[config.mk]
export PLATFORM = ihp-sg13g2
export DESIGN_NAME = rf_wb_arbiter_flat
export DESIGN_NICKNAME = d
export VERILOG_FILES = /design/src/rtl/rf_wb_arbiter_if.sv /design/src/rtl/rf_wb_arbiter.sv /design/src/flat_wrapper.sv
export SDC_FILE = /design/constraint.sdc
export NUM_CORES = 1
export LEC_CHECK = 0
export BUFFER_PORTS_ARGS = -buffer_cell sg13g2_buf_2
export CORE_UTILIZATION = 55
export CTS_BUF_LIST = sg13g2_buf_2 sg13g2_buf_4 sg13g2_buf_8
export DETAILED_ROUTE_END_ITERATION = 8
export GPL_TIMING_DRIVEN = 0
export MAX_ROUTING_LAYER = Metal4
export PLACE_DENSITY_LB_ADDON = 0.1
export SKIP_LAST_GASP = 1
export SLEW_MARGIN = 0
export SYNTH_ARGS = -nofsm -noshare
export SYNTH_HDL_FRONTEND = slang
export SYNTH_SLANG_ARGS = --single-unit
[constraint.sdc]
create_clock -name i_clk -period 1.8 [get_ports i_clk]
set_input_delay 0.09 -clock i_clk [delete_from_list [all_inputs] [get_ports i_clk]]
set_output_delay 0.09 -clock i_clk [all_outputs]
set_load 0.02 [all_outputs]
[src/rtl/rf_wb_arbiter_if.sv]
// Write-port bus between the two producers, the arbiter and the register file.
// The master side is the environment (producers plus register file); the
// slave side is the arbiter itself.
interface rf_wb_arbiter_if #(
    parameter int XLEN = 32,
    parameter int AW   = 5
);
    // Port A: in-order pipeline writeback
    logic            a_valid;
    logic            a_ready;
    logic [AW-1:0]   a_addr;
    logic [XLEN-1:0] a_data;

    // Port B: long-latency unit
    logic            b_valid;
    logic            b_ready;
    logic [AW-1:0]   b_addr;
    logic [XLEN-1:0] b_data;

    // Register file write port and hazard feedback
    logic            regwrite;
    logic [AW-1:0]   writereg_addr;
    logic [XLEN-1:0] writedata;
    logic            stall;

    modport master (
        output a_valid, a_addr, a_data,
        output b_valid, b_addr, b_data,
        input  a_ready, b_ready,
        input  regwrite, writereg_addr, writedata, stall
    );

    modport slave (
        input  a_valid, a_addr, a_data,
        input  b_valid, b_addr, b_data,
        output a_ready, b_ready,
        output regwrite, writereg_addr, writedata, stall
    );
endinterface

[src/rtl/rf_wb_arbiter.sv]
// Register-file write-port arbiter. Port A (pipeline writeback) has fixed
// priority; a saturating starvation counter force-grants port B after it has
// waited STARVE_MAX consecutive cycles. The register file write port is driven
// from registers, one cycle after the winning handshake.
module rf_wb_arbiter #(
    parameter int XLEN       = 32,
    parameter int AW         = 5,
    parameter int STARVE_MAX = 4     // legal range 1..15
) (
    input  logic                 i_clk,
    input  logic                 i_rst,   // asynchronous, active-low
    rf_wb_arbiter_if.slave       bus
);

    typedef enum logic {
        MODE_NORMAL,   // A has priority, B only gets idle cycles
        MODE_FORCE     // B has waited long enough and wins this cycle
    } arb_mode_e;

    localparam logic [3:0] STARVE_LIM = 4'(STARVE_MAX);

    logic [3:0]      r_starve;
    logic [3:0]      w_starve_nxt;
    arb_mode_e       w_mode;
    logic            w_a_ready;
    logic            w_b_ready;
    logic            w_a_xfer;
    logic            w_b_xfer;

    logic            r_regwrite;
    logic [AW-1:0]   r_waddr;
    logic [XLEN-1:0] r_wdata;

    // Arbitration: readies from the valids and the starvation count only,
    // so no addr/data path reaches any output combinationally.
    always_comb begin
        // NOTE: every always_comb output gets a default before any branch so
        // that no path leaves it unassigned, which would infer a latch.
        w_mode       = (r_starve == STARVE_LIM) ? MODE_FORCE : MODE_NORMAL;
        w_a_ready    = 1'b0;
        w_b_ready    = 1'b0;
        w_starve_nxt = r_starve;

        // Both readies are held low while reset is asserted.
        if (i_rst) begin
            case (w_mode)
                MODE_NORMAL: begin
                    w_a_ready = 1'b1;
                    w_b_ready = !bus.a_valid;
                end
                MODE_FORCE: begin
                    w_a_ready = !bus.b_valid;
                    w_b_ready = bus.b_valid;
                end
                default: begin
                    w_a_ready = 1'b0;
                    w_b_ready = 1'b0;
                end
            endcase
        end

        w_a_xfer = bus.a_valid && w_a_ready;
        w_b_xfer = bus.b_valid && w_b_ready;

        // Starvation credit is only kept while B keeps waiting.
        if (!bus.b_valid || w_b_xfer) begin
            w_starve_nxt = 4'd0;
        end else if (r_starve < STARVE_LIM) begin
            w_starve_nxt = r_starve + 4'd1;
        end
    end

    // Starvation counter register.
    always_ff @(posedge i_clk or negedge i_rst) begin
        // NOTE: sequential state uses non-blocking assignments so every
        // register samples pre-edge values regardless of block ordering.
        if (!i_rst) begin
            r_starve <= 4'd0;
        end else begin
            r_starve <= w_starve_nxt;
        end
    end

    // Register-file write port: latch the winner; x0 writes handshake but
    // never raise the write enable. Address/data hold when idle.
    always_ff @(posedge i_clk or negedge i_rst) begin
        if (!i_rst) begin
            r_regwrite <= 1'b0;
            r_waddr    <= '0;
            r_wdata    <= '0;
        end else if (w_a_xfer) begin
            r_regwrite <= (bus.a_addr != '0);
            r_waddr    <= bus.a_addr;
            r_wdata    <= bus.a_data;
        end else if (w_b_xfer) begin
            r_regwrite <= (bus.b_addr != '0);
            r_waddr    <= bus.b_addr;
            r_wdata    <= bus.b_data;
        end else begin
            r_regwrite <= 1'b0;
        end
    end

    assign bus.a_ready       = w_a_ready;
    assign bus.b_ready       = w_b_ready;
    assign bus.stall         = bus.a_valid && !w_a_ready;
    assign bus.regwrite      = r_regwrite;
    assign bus.writereg_addr = r_waddr;
    assign bus.writedata     = r_wdata;

endmodule
[src/flat_wrapper.sv]
// flat-port wrapper written by rule: the top's interface ports become plain ports
module rf_wb_arbiter_flat 
#(
    parameter int XLEN       = 32,
    parameter int AW         = 5,
    parameter int STARVE_MAX = 4                         
)
  (i_clk, i_rst, bus_a_valid, bus_a_addr, bus_a_data, bus_b_valid, bus_b_addr, bus_b_data, bus_a_ready, bus_b_ready, bus_regwrite, bus_writereg_addr, bus_writedata, bus_stall);
  rf_wb_arbiter_if #(.XLEN(XLEN), .AW(AW)) bus_i ();
  input  logic i_clk;
  input  logic i_rst;
  input wire logic [$bits(bus_i.a_valid)-1:0] bus_a_valid;
  input wire logic [$bits(bus_i.a_addr)-1:0] bus_a_addr;
  input wire logic [$bits(bus_i.a_data)-1:0] bus_a_data;
  input wire logic [$bits(bus_i.b_valid)-1:0] bus_b_valid;
  input wire logic [$bits(bus_i.b_addr)-1:0] bus_b_addr;
  input wire logic [$bits(bus_i.b_data)-1:0] bus_b_data;
  output wire logic [$bits(bus_i.a_ready)-1:0] bus_a_ready;
  output wire logic [$bits(bus_i.b_ready)-1:0] bus_b_ready;
  output wire logic [$bits(bus_i.regwrite)-1:0] bus_regwrite;
  output wire logic [$bits(bus_i.writereg_addr)-1:0] bus_writereg_addr;
  output wire logic [$bits(bus_i.writedata)-1:0] bus_writedata;
  output wire logic [$bits(bus_i.stall)-1:0] bus_stall;
  assign bus_i.a_valid = bus_a_valid;
  assign bus_i.a_addr = bus_a_addr;
  assign bus_i.a_data = bus_a_data;
  assign bus_i.b_valid = bus_b_valid;
  assign bus_i.b_addr = bus_b_addr;
  assign bus_i.b_data = bus_b_data;
  assign bus_a_ready = bus_i.a_ready;
  assign bus_b_ready = bus_i.b_ready;
  assign bus_regwrite = bus_i.regwrite;
  assign bus_writereg_addr = bus_i.writereg_addr;
  assign bus_writedata = bus_i.writedata;
  assign bus_stall = bus_i.stall;
  rf_wb_arbiter #(.XLEN(XLEN), .AW(AW), .STARVE_MAX(STARVE_MAX)) u_core (.i_clk(i_clk), .i_rst(i_rst), .bus(bus_i));
endmodule
; Word-level counts from Yosys, hierarchy flattened
; Cells that the tools add are included.
[totals]
register_bits = 42
input_bits = 78
out_inout_bits = 41
wordCells = 32
[op_classes]
n_addsub = 1
n_lt_le_gt_ge = 1
eq_ne = 1
mux = 13
bitwise_logic = 1
reduce_logical = 11
[op_table]
columns = operator, n
row1 = 32-bit 2-to-1 mux, 2
row2 = 5-bit 2-to-1 mux, 2
row3 = 5-bit nonzero test, 2
row4 = 4-bit 2-to-1 mux, 2
row5 = 1-bit 2-to-1 mux, 5
row6 = 4-bit by 1-bit adder with 4-bit output (second input constant), 1
row7 = 4-bit by 3-bit == test with 1-bit output (second input constant), 1
row8 = 4-bit by 3-bit < comparator with 1-bit output (second input constant), 1
row9 = 1-bit one-hot mux with 2 select lines, 2
row10 = 2-bit nonzero test, 2
row11 = 1-bit logical AND, 3
row12 = 1-bit zero test, 3
row13 = 1-bit logical OR, 1
row14 = 1-bit inverter, 1

; Logic depth before layout (Yosys ltp)
; Gate-level depths: netlist (run 1).
[logic_depth]
word_depth = 8
depth_mapped = 7
ltp_nobuf = 4

; Worst setup path after synthesis (run 1)
; OpenSTA, ideal clock, no wires.
[synth_path]
kind = register -> register
startpoint = register u_core.r_starve[2]
endpoint = register u_core.r_waddr[4] (netlist: u_core.bus.writereg_addr[4])
setup_time_ps = 131
arrival_time_ps = 800
required_time_ps = 1669
path_slack_ps = 869
stages_incl_launch_ff = 7
path_buffers = 2
synth_period_minus_slack_ps = 931
path_cell_list = dfrbpq_1 nor2b_1 a21o_1 and3_1 buf_8 buf_8 a221oi_1
[synth_between]
elab_chain_len = 7
word_cells_on_any_way = 11
classes_between = 1 x eq/ne / 6 x mux / 1 x bitwise / 3 x reduce/logical
[synth_lines]
columns = item, line_no
row1 = "start, declared", rf_wb_arbiter.sv:22  ; logic [3:0] r_starve;
row2 = "start signal, assigned", rf_wb_arbiter.sv:80  ; r_starve <= w_starve_nxt;
row3 = 4-bit by 3-bit == test with 1-bit output (*), rf_wb_arbiter.sv:39  ; w_mode = (r_starve == STARVE_LIM) ? MODE_FORCE : MODE_NORMAL;
row4 = 1-bit 2-to-1 mux (*), rf_wb_arbiter.sv:39
row5 = 1-bit inverter, rf_wb_arbiter.sv:46  ; case (w_mode)
row6 = 1-bit one-hot mux with 2 select lines, rf_wb_arbiter.sv:46
row7 = 1-bit 2-to-1 mux, rf_wb_arbiter.sv:45  ; if (i_rst) begin
row8 = "1-bit logical AND, on equally long branches", "rf_wb_arbiter.sv:62, rf_wb_arbiter.sv:63"
row9 = 5-bit 2-to-1 mux or 2-bit nonzero test (tied branches), n/a
row10 = "end signal, assigned", rf_wb_arbiter.sv:93  ; r_waddr <= bus.a_addr;
row11 = "end signal, assigned", rf_wb_arbiter.sv:97  ; r_waddr <= bus.b_addr;
row12 = "end, declared", rf_wb_arbiter.sv:31  ; logic [AW-1:0] r_waddr;
; Mark *: on every way between the ends. The rest lies on a longest branch, timed or not.
; A chain may end at the register's enable or synchronous reset.

; Final worst setup path (run 1)
[layout_path]
startpoint = input i_rst
endpoint = register u_core.r_wdata[9] (netlist: u_core.bus.writedata[9])
[layout_between]
elab_chain_len = 3
word_cells_on_any_way = 6
classes_between = 3 x mux / 3 x reduce/logical
[layout_lines]
columns = item, line_no
row1 = "start, declared", flat_wrapper.sv:11  ; input logic i_rst;
row2 = 1-bit 2-to-1 mux, rf_wb_arbiter.sv:45
row3 = "1-bit logical AND, on equally long branches", "rf_wb_arbiter.sv:62, rf_wb_arbiter.sv:63"
row4 = 32-bit 2-to-1 mux or 2-bit nonzero test (tied branches), n/a
row5 = "end signal, assigned", rf_wb_arbiter.sv:94  ; r_wdata <= bus.a_data;
row6 = "end signal, assigned", rf_wb_arbiter.sv:98  ; r_wdata <= bus.b_data;
row7 = "end, declared", rf_wb_arbiter.sv:32  ; logic [XLEN-1:0] r_wdata;
; Several ways; a longest one is shown, not always the timed one.

==> results of run 1 <==
[per-layer routing]
metal	global-route usage [%]	vias to the layer above	share of wire, %
Metal5	-	-	0
Metal4	0.178	0	4.6
Metal3	17.0	92	46
Metal2	27.5	1253	49
Metal1	-	1439	-
[state kept, by name (all words and copies together), names as in the netlist]
signal and count:
u_core.r_starve 4, u_core.bus.regwrite 1, u_core.bus.writedata 32, u_core.bus.writereg_addr 5
[worst max-delay path: stages]
cell	delay (ns)
buf_2	0.06
buf_1	0.21
buf_1	0.26
buf_4	0.18
and3_1	0.14
buf_8	0.08
buf_1	0.21
buf_8	0.14
buf_1	0.17
a221oi_1	0.13
[cells in the final DEF, fill, tap and decap left out, types with 2 or more instances in the layout]
cell type  instances
nor2b_1            2
a21oi_1           41
or2_1             38
buf_8              6
buf_2            127
buf_1             39
dfrbpq_1          42
inv_1             84
nand2_1            2
nor2_1             8
nor3_1            38
a21o_1             3
a221oi_1          37
buf_4             11
[power groups by stage]
| stage | clock network, mW | logic (mW) | registers, mW |
|---|---|---|---|
| floorplan | 0 | 0.183 | 1.51 |
| finish | 0.418 | 0.493 | 1.43 |
| CTS | 0.427 | 0.494 | 1.43 |
| global placement | 0 | 0.462 | 1.44 |
| detailed placement | 0 | 0.492 | 1.44 |
| global route | 0.468 | 0.539 | 1.44 |
[final timing paths]
check                                          startpoint                                    to  slack [ns]  depth (start not counted)
min reg2reg                u_core.r_starve[3]$_DFFE_PN0P_        u_core.r_starve[3]$_DFFE_PN0P_        0.30                          2
max                                                 i_rst   u_core.bus.writedata[9]$_DFFE_PN0P_        0.21                         10
min in group asynchronous                           i_rst   u_core.bus.writedata[3]$_DFFE_PN0P_        0.21                          2
min                                        bus_b_data[15]  u_core.bus.writedata[15]$_DFFE_PN0P_        0.03                          3
max in group asynchronous                           i_rst  u_core.bus.writedata[24]$_DFFE_PN0P_        1.20                          3
max reg2reg                u_core.r_starve[2]$_DFFE_PN0P_   u_core.bus.writedata[9]$_DFFE_PN0P_        0.28                          8
[final cells by class]
class	instances	area, sq um	area share, %
flip-flops and latches	42	2060	33.9
multi-input cells	177	1820	30.0
clock buffers	9	131	2.15
inverters	78	425	6.99
repair buffers	148	1290	21.2
clock inverters	6	32.7	0.538
plain buffers	26	319	5.26
[logic make-up after synthesis]
family	after synthesis	synth area share, %
flops	42	44.5
xor+xnor	2	0.628
buf+inv	104	16.1
simple gates	94	18.3
compound gates	81	20.5
==> reports/metrics.csv, run 1 <==
metric,value,unit
grt_pass1_vias,2862,
track_usage,15.1,%
fillers,375,
cts_buffer_depth,2,
synthFlopType,dfrbpq_1,
leakagePower,154,nW
syn_area_per_cell,14.3,sq um
crit_path_end_kind,register,
crit_type,input port to register,
clk_latency,0.23,ns
utilization,76.6,%
yosysTopAreaCellShare,44.5,%
nets,560,
top_level_ports,119,
cts_setup_buffers,0,
stdcell_area,0.00607,sq mm
clock_sinks,42,
tritoncts,done,
via_per_inst,5.73,
synth_area_leaders,"dfrbpq_1, a221oi_1, inv_1, a21oi_1, nor3_1",
yosysWarningCount,1,
cts-root-buf,buf_4,
swShare,22.9,%
period_minus_slack,1.59,ns
drt_iter0_drc,176,
num_antenna_cells,0,
rsz0062_at_grt,false,
grt_pass1_wl,19000,um
holdWs,0.0296,ns
core_area,0.00793,sq mm
metal4_wirelength,560,um
synth.most_common_cell,inv_1,
vias,2784,
wl_per_cell,25.2,um
report.final.slew_viol_count,0,
dpl_cell_area,0.00591,sq mm
first_pass_iters,4,
clkPwrFrac,17.9,%
path_clk_slew,0.04,ns
dpl.cell_count,471,
setup_ws,0.214,ns
p_seq_share,61.1,%
synth_common_cells,"inv_1, dfrbpq_1, a21oi_1, nor3_1, or2_1",
status,"finished, final reports clean",
wl_metal3,5660,um
maxCapViolCount,0,
initial_utilization,58.3,%
combPwrFrac,21.1,%
dpl_worst_slack,-0.0285,ns
ys_types,22,
critPathRequiredTime,1.89,ns
ctsHoldBuffers,0,
vdd_ir_drop_max,3.87,mV
rows,23,
die_h,127,um
path_max_fanout,8,
cts_max_level,3,
ys_ff_latch,42,
cts.repair.resized,0,
synth.largest_area_cell,dfrbpq_1,
syn_inst,323,
timing.final.crit_share,88.1,%
io_buffers,117,
stdcell_count,486,
worst_pin_slew,0.246,ns
tap_cells,0,
setup_tns,0,ns
finClkSkew,0.00447,ns
max_freq,0.631,GHz
finalSetupViolCount,0,
die_x,127,um
finalHoldViolCount,0,
dieArea,0.0160,sq mm
drv_fanout,0,
gp_congestion,0.690,
powerDensity,385,mW/mm^2
synth_nets,401,
synth_area,0.00462,sq mm
relSlewSlack,90.2,%
p_switching,537,uW
routed_wl,12300,um
grt_max_degree,9,
power.total,2.34,mW
min_path_type,input port to register,
ant_nets,0,
yosysSeqAreaShare,44.5,%
arrival,1.68,ns
grt.overflow.total,0,
cts_buffers,9,
critPathLaunchType,input port,
grt_antenna_before_repair,0,
wl_metal2,6030,um
drive_above_1_share,29.6,%
area_growth,31.4,%
internal_power,1.80,mW
hpwl,10100,um
drcViolationCount,0,
Power figures use the tool's default switching activity.
==> run 2, diff against run 1 <==
--- a/config.mk
+++ b/config.mk
@@ -12,5 +12,5 @@
 export GPL_TIMING_DRIVEN = 0
 export MAX_ROUTING_LAYER = Metal4
-export PLACE_DENSITY_LB_ADDON = 0.1
+export PLACE_DENSITY = 0.89
 export SKIP_LAST_GASP = 1
 export SLEW_MARGIN = 0
==> constraint.sdc (replaced) <==
create_clock -name i_clk -period 1.8 [get_ports i_clk]
set_input_delay 0.09 -clock i_clk [delete_from_list [all_inputs] [get_ports i_clk]]
set_output_delay 0.09 -clock i_clk [all_outputs]
set_load 0.1 [all_outputs]
==> reports/metrics.csv, run 2 (same netlist as run 1, synthesis figures left out) <==
metric,value,unit,change
path_max_fanout,8,,unchanged
grt_pass1_wl,18600,um,-1.9%
grt_max_degree,9,,unchanged
holdPathStages,3,,unchanged
worst_pin_slew,0.253,ns,+0.00636 ns
wl_metal2,6230,um,+3.2%
critPathRequiredTime,1.90,ns,about the same
routed_wl,12200,um,-0.64%
io_buffers,117,,unchanged
nets,561,,+0.18%
fillers,351,,-6.4%
max_freq,0.640,GHz,+1.5%
dpl.cell_count,472,,+0.21%
track_usage,14.6,%,-0.53 points
hpwl,10100,um,-0.34%
combPwrFrac,31.7,%,+11 points
stdcell_count,487,,+0.21%
power.total,2.71,mW,+16%
gp_congestion,0.680,,-1.4%
largest_reg_flops,32,,unchanged
grt.overflow.total,0,,unchanged
cts_buffer_depth,2,,unchanged
dieArea,0.0160,sq mm,unchanged
report.final.slew_viol_count,0,,unchanged
cts-root-buf,buf_4,,
finalHoldViolCount,0,,unchanged
maxCapViolCount,0,,unchanged
p_switching,901,uW,+68%
crit_type,register to register,,
via_per_inst,5.68,,-0.78%
critPathLaunchType,register,,
min_path_type,input port to register,,
finalSetupViolCount,0,,unchanged
period_minus_slack,1.56,ns,-0.0235 ns
rows,23,,unchanged
internal_power,1.81,mW,+0.20%
vias,2768,,-0.57%
cts_setup_buffers,0,,unchanged
num_antenna_cells,0,,unchanged
crit_path_end_kind,register,,
grt_antenna_before_repair,0,,unchanged
cts_max_level,3,,unchanged
top_level_ports,119,,unchanged
swShare,33.3,%,+10 points
status,"finished, final reports clean",,
setup_tns,0,ns,unchanged
relSlewSlack,89.9,%,-0.25 points
powerDensity,445,mW/mm^2,+15%
initial_utilization,58.3,%,unchanged
metal4_wirelength,455,um,-19%
ctsHoldBuffers,0,,unchanged
final_common_cell,buf_2,,
timing.final.crit_share,86.8,%,-1.3 points
tap_cells,0,,unchanged
hold_start,bus_b_data[14],,
area_growth,31.6,%,
grt_pass1_vias,2796,,-2.3%
reg2reg_setup_slack,0.24,ns,-0.04 ns
core_area,0.00793,sq mm,unchanged
drt_iter0_drc,128,,-27%
ant_nets,0,,unchanged
wl_metal3,5490,um,-2.9%
leakagePower,159,nW,+2.9%
finClkSkew,0.00461,ns,+0.000147 ns
setup_ws,0.238,ns,+0.0235 ns
r2r_start,u_core.r_starve[2]$_DFFE_PN0P_,,
wl_per_cell,25.0,um,-0.84%
die_h,127,um,unchanged
reg2reg_depth,8,,unchanged
rsz0062_at_grt,false,,
clk_latency,0.23,ns,about the same
cts.repair.resized,0,,unchanged
p_seq_share,52.9,%,-8.2 points
path_clk_slew,0.05,ns,about the same
first_pass_iters,4,,unchanged
tritoncts,done,,
clkPwrFrac,15.4,%,-2.5 points
drv_fanout,0,,unchanged
arrival,1.66,ns,-0.02 ns
cts_buffers,9,,unchanged
clock_sinks,42,,unchanged
layout_common_cells,"buf_2, inv_1, dfrbpq_1",,
holdPathEnd,u_core.bus.writedata[14]$_DFFE_PN0P_,,
drive_above_1_share,29.8,%,+0.14 points
r2r-end,u_core.bus.writereg_addr[4]$_DFFE_PN0P_,,
dpl_worst_slack,0.0281,ns,+0.0566 ns
die_x,127,um,unchanged
drcViolationCount,0,,unchanged
vdd_ir_drop_max,4.29,mV,+11%
==> run 2: cell type report <==
class / instances / area [sq um] / area share, %
multi-input combinational: 177 / 1830 / 30.0
inverter: 78 / 425 / 6.98
clock inverter: 6 / 32.7 / 0.537
timing repair buffer: 149 / 1290 / 21.3
sequential: 42 / 2060 / 33.8
clock buffer: 9 / 131 / 2.15
buffer: 26 / 319 / 5.25
==> run 2: power by group through the flow <==
stage / Sequential, mW / Clock [mW] / Combinational (mW)
after floorplan: 1.86 / 0 / 0.196
after global placement: 1.44 / 0 / 0.829
after detailed placement: 1.45 / 0 / 0.858
after CTS: 1.43 / 0.425 / 0.859
after global routing: 1.44 / 0.462 / 0.901
final: 1.43 / 0.417 / 0.858
==> run 2: routing by layer <==
layer / vias to the layer above / global-route usage (%) / share of wire (%)
Metal1: 1436 / - / -
Metal2: 1241 / 26.7 / 51
Metal3: 91 / 16.4 / 45
Metal4: 0 / 0 / 3.7
Metal5: - / - / 0
==> run 2: metrics by stage <==
step           instance area, sq um  util (%)  hold WS, ns
2_1_floorplan                  4630         -        0.187
3_3_place_gp                   5690      71.7        0.264
3_5_place_dp                   5920      74.7        0.264
4_1_cts                        6080      76.7       0.0198
5_1_grt                        6080      76.7       0.0101
6_report                       6080      76.7       0.0282
==> run 2: worst max path at each step <==
stage,cells after the start,end,startpoint,slack (ns)
floorplan,5,bus_stall,i_rst,0.21
global placement,6,bus_a_ready,i_rst,0.23
detailed placement,10,u_core.bus.writedata[17]$_DFFE_PN0P_,i_rst,0.03
CTS,9,bus_a_ready,i_rst,0.23
global route,9,bus_a_ready,i_rst,0.12
finish,8,u_core.bus.writereg_addr[4]$_DFFE_PN0P_,u_core.r_starve[2]$_DFFE_PN0P_,0.24
==> run 2: critical path: stages, from the launching register on <==
cell and delay [ns]:
dfrbpq_1 0.22, nor2b_1 0.14, a21o_1 0.16, and3_1 0.15
buf_8 0.08, buf_1 0.22, buf_8 0.14, buf_1 0.18
a221oi_1 0.14
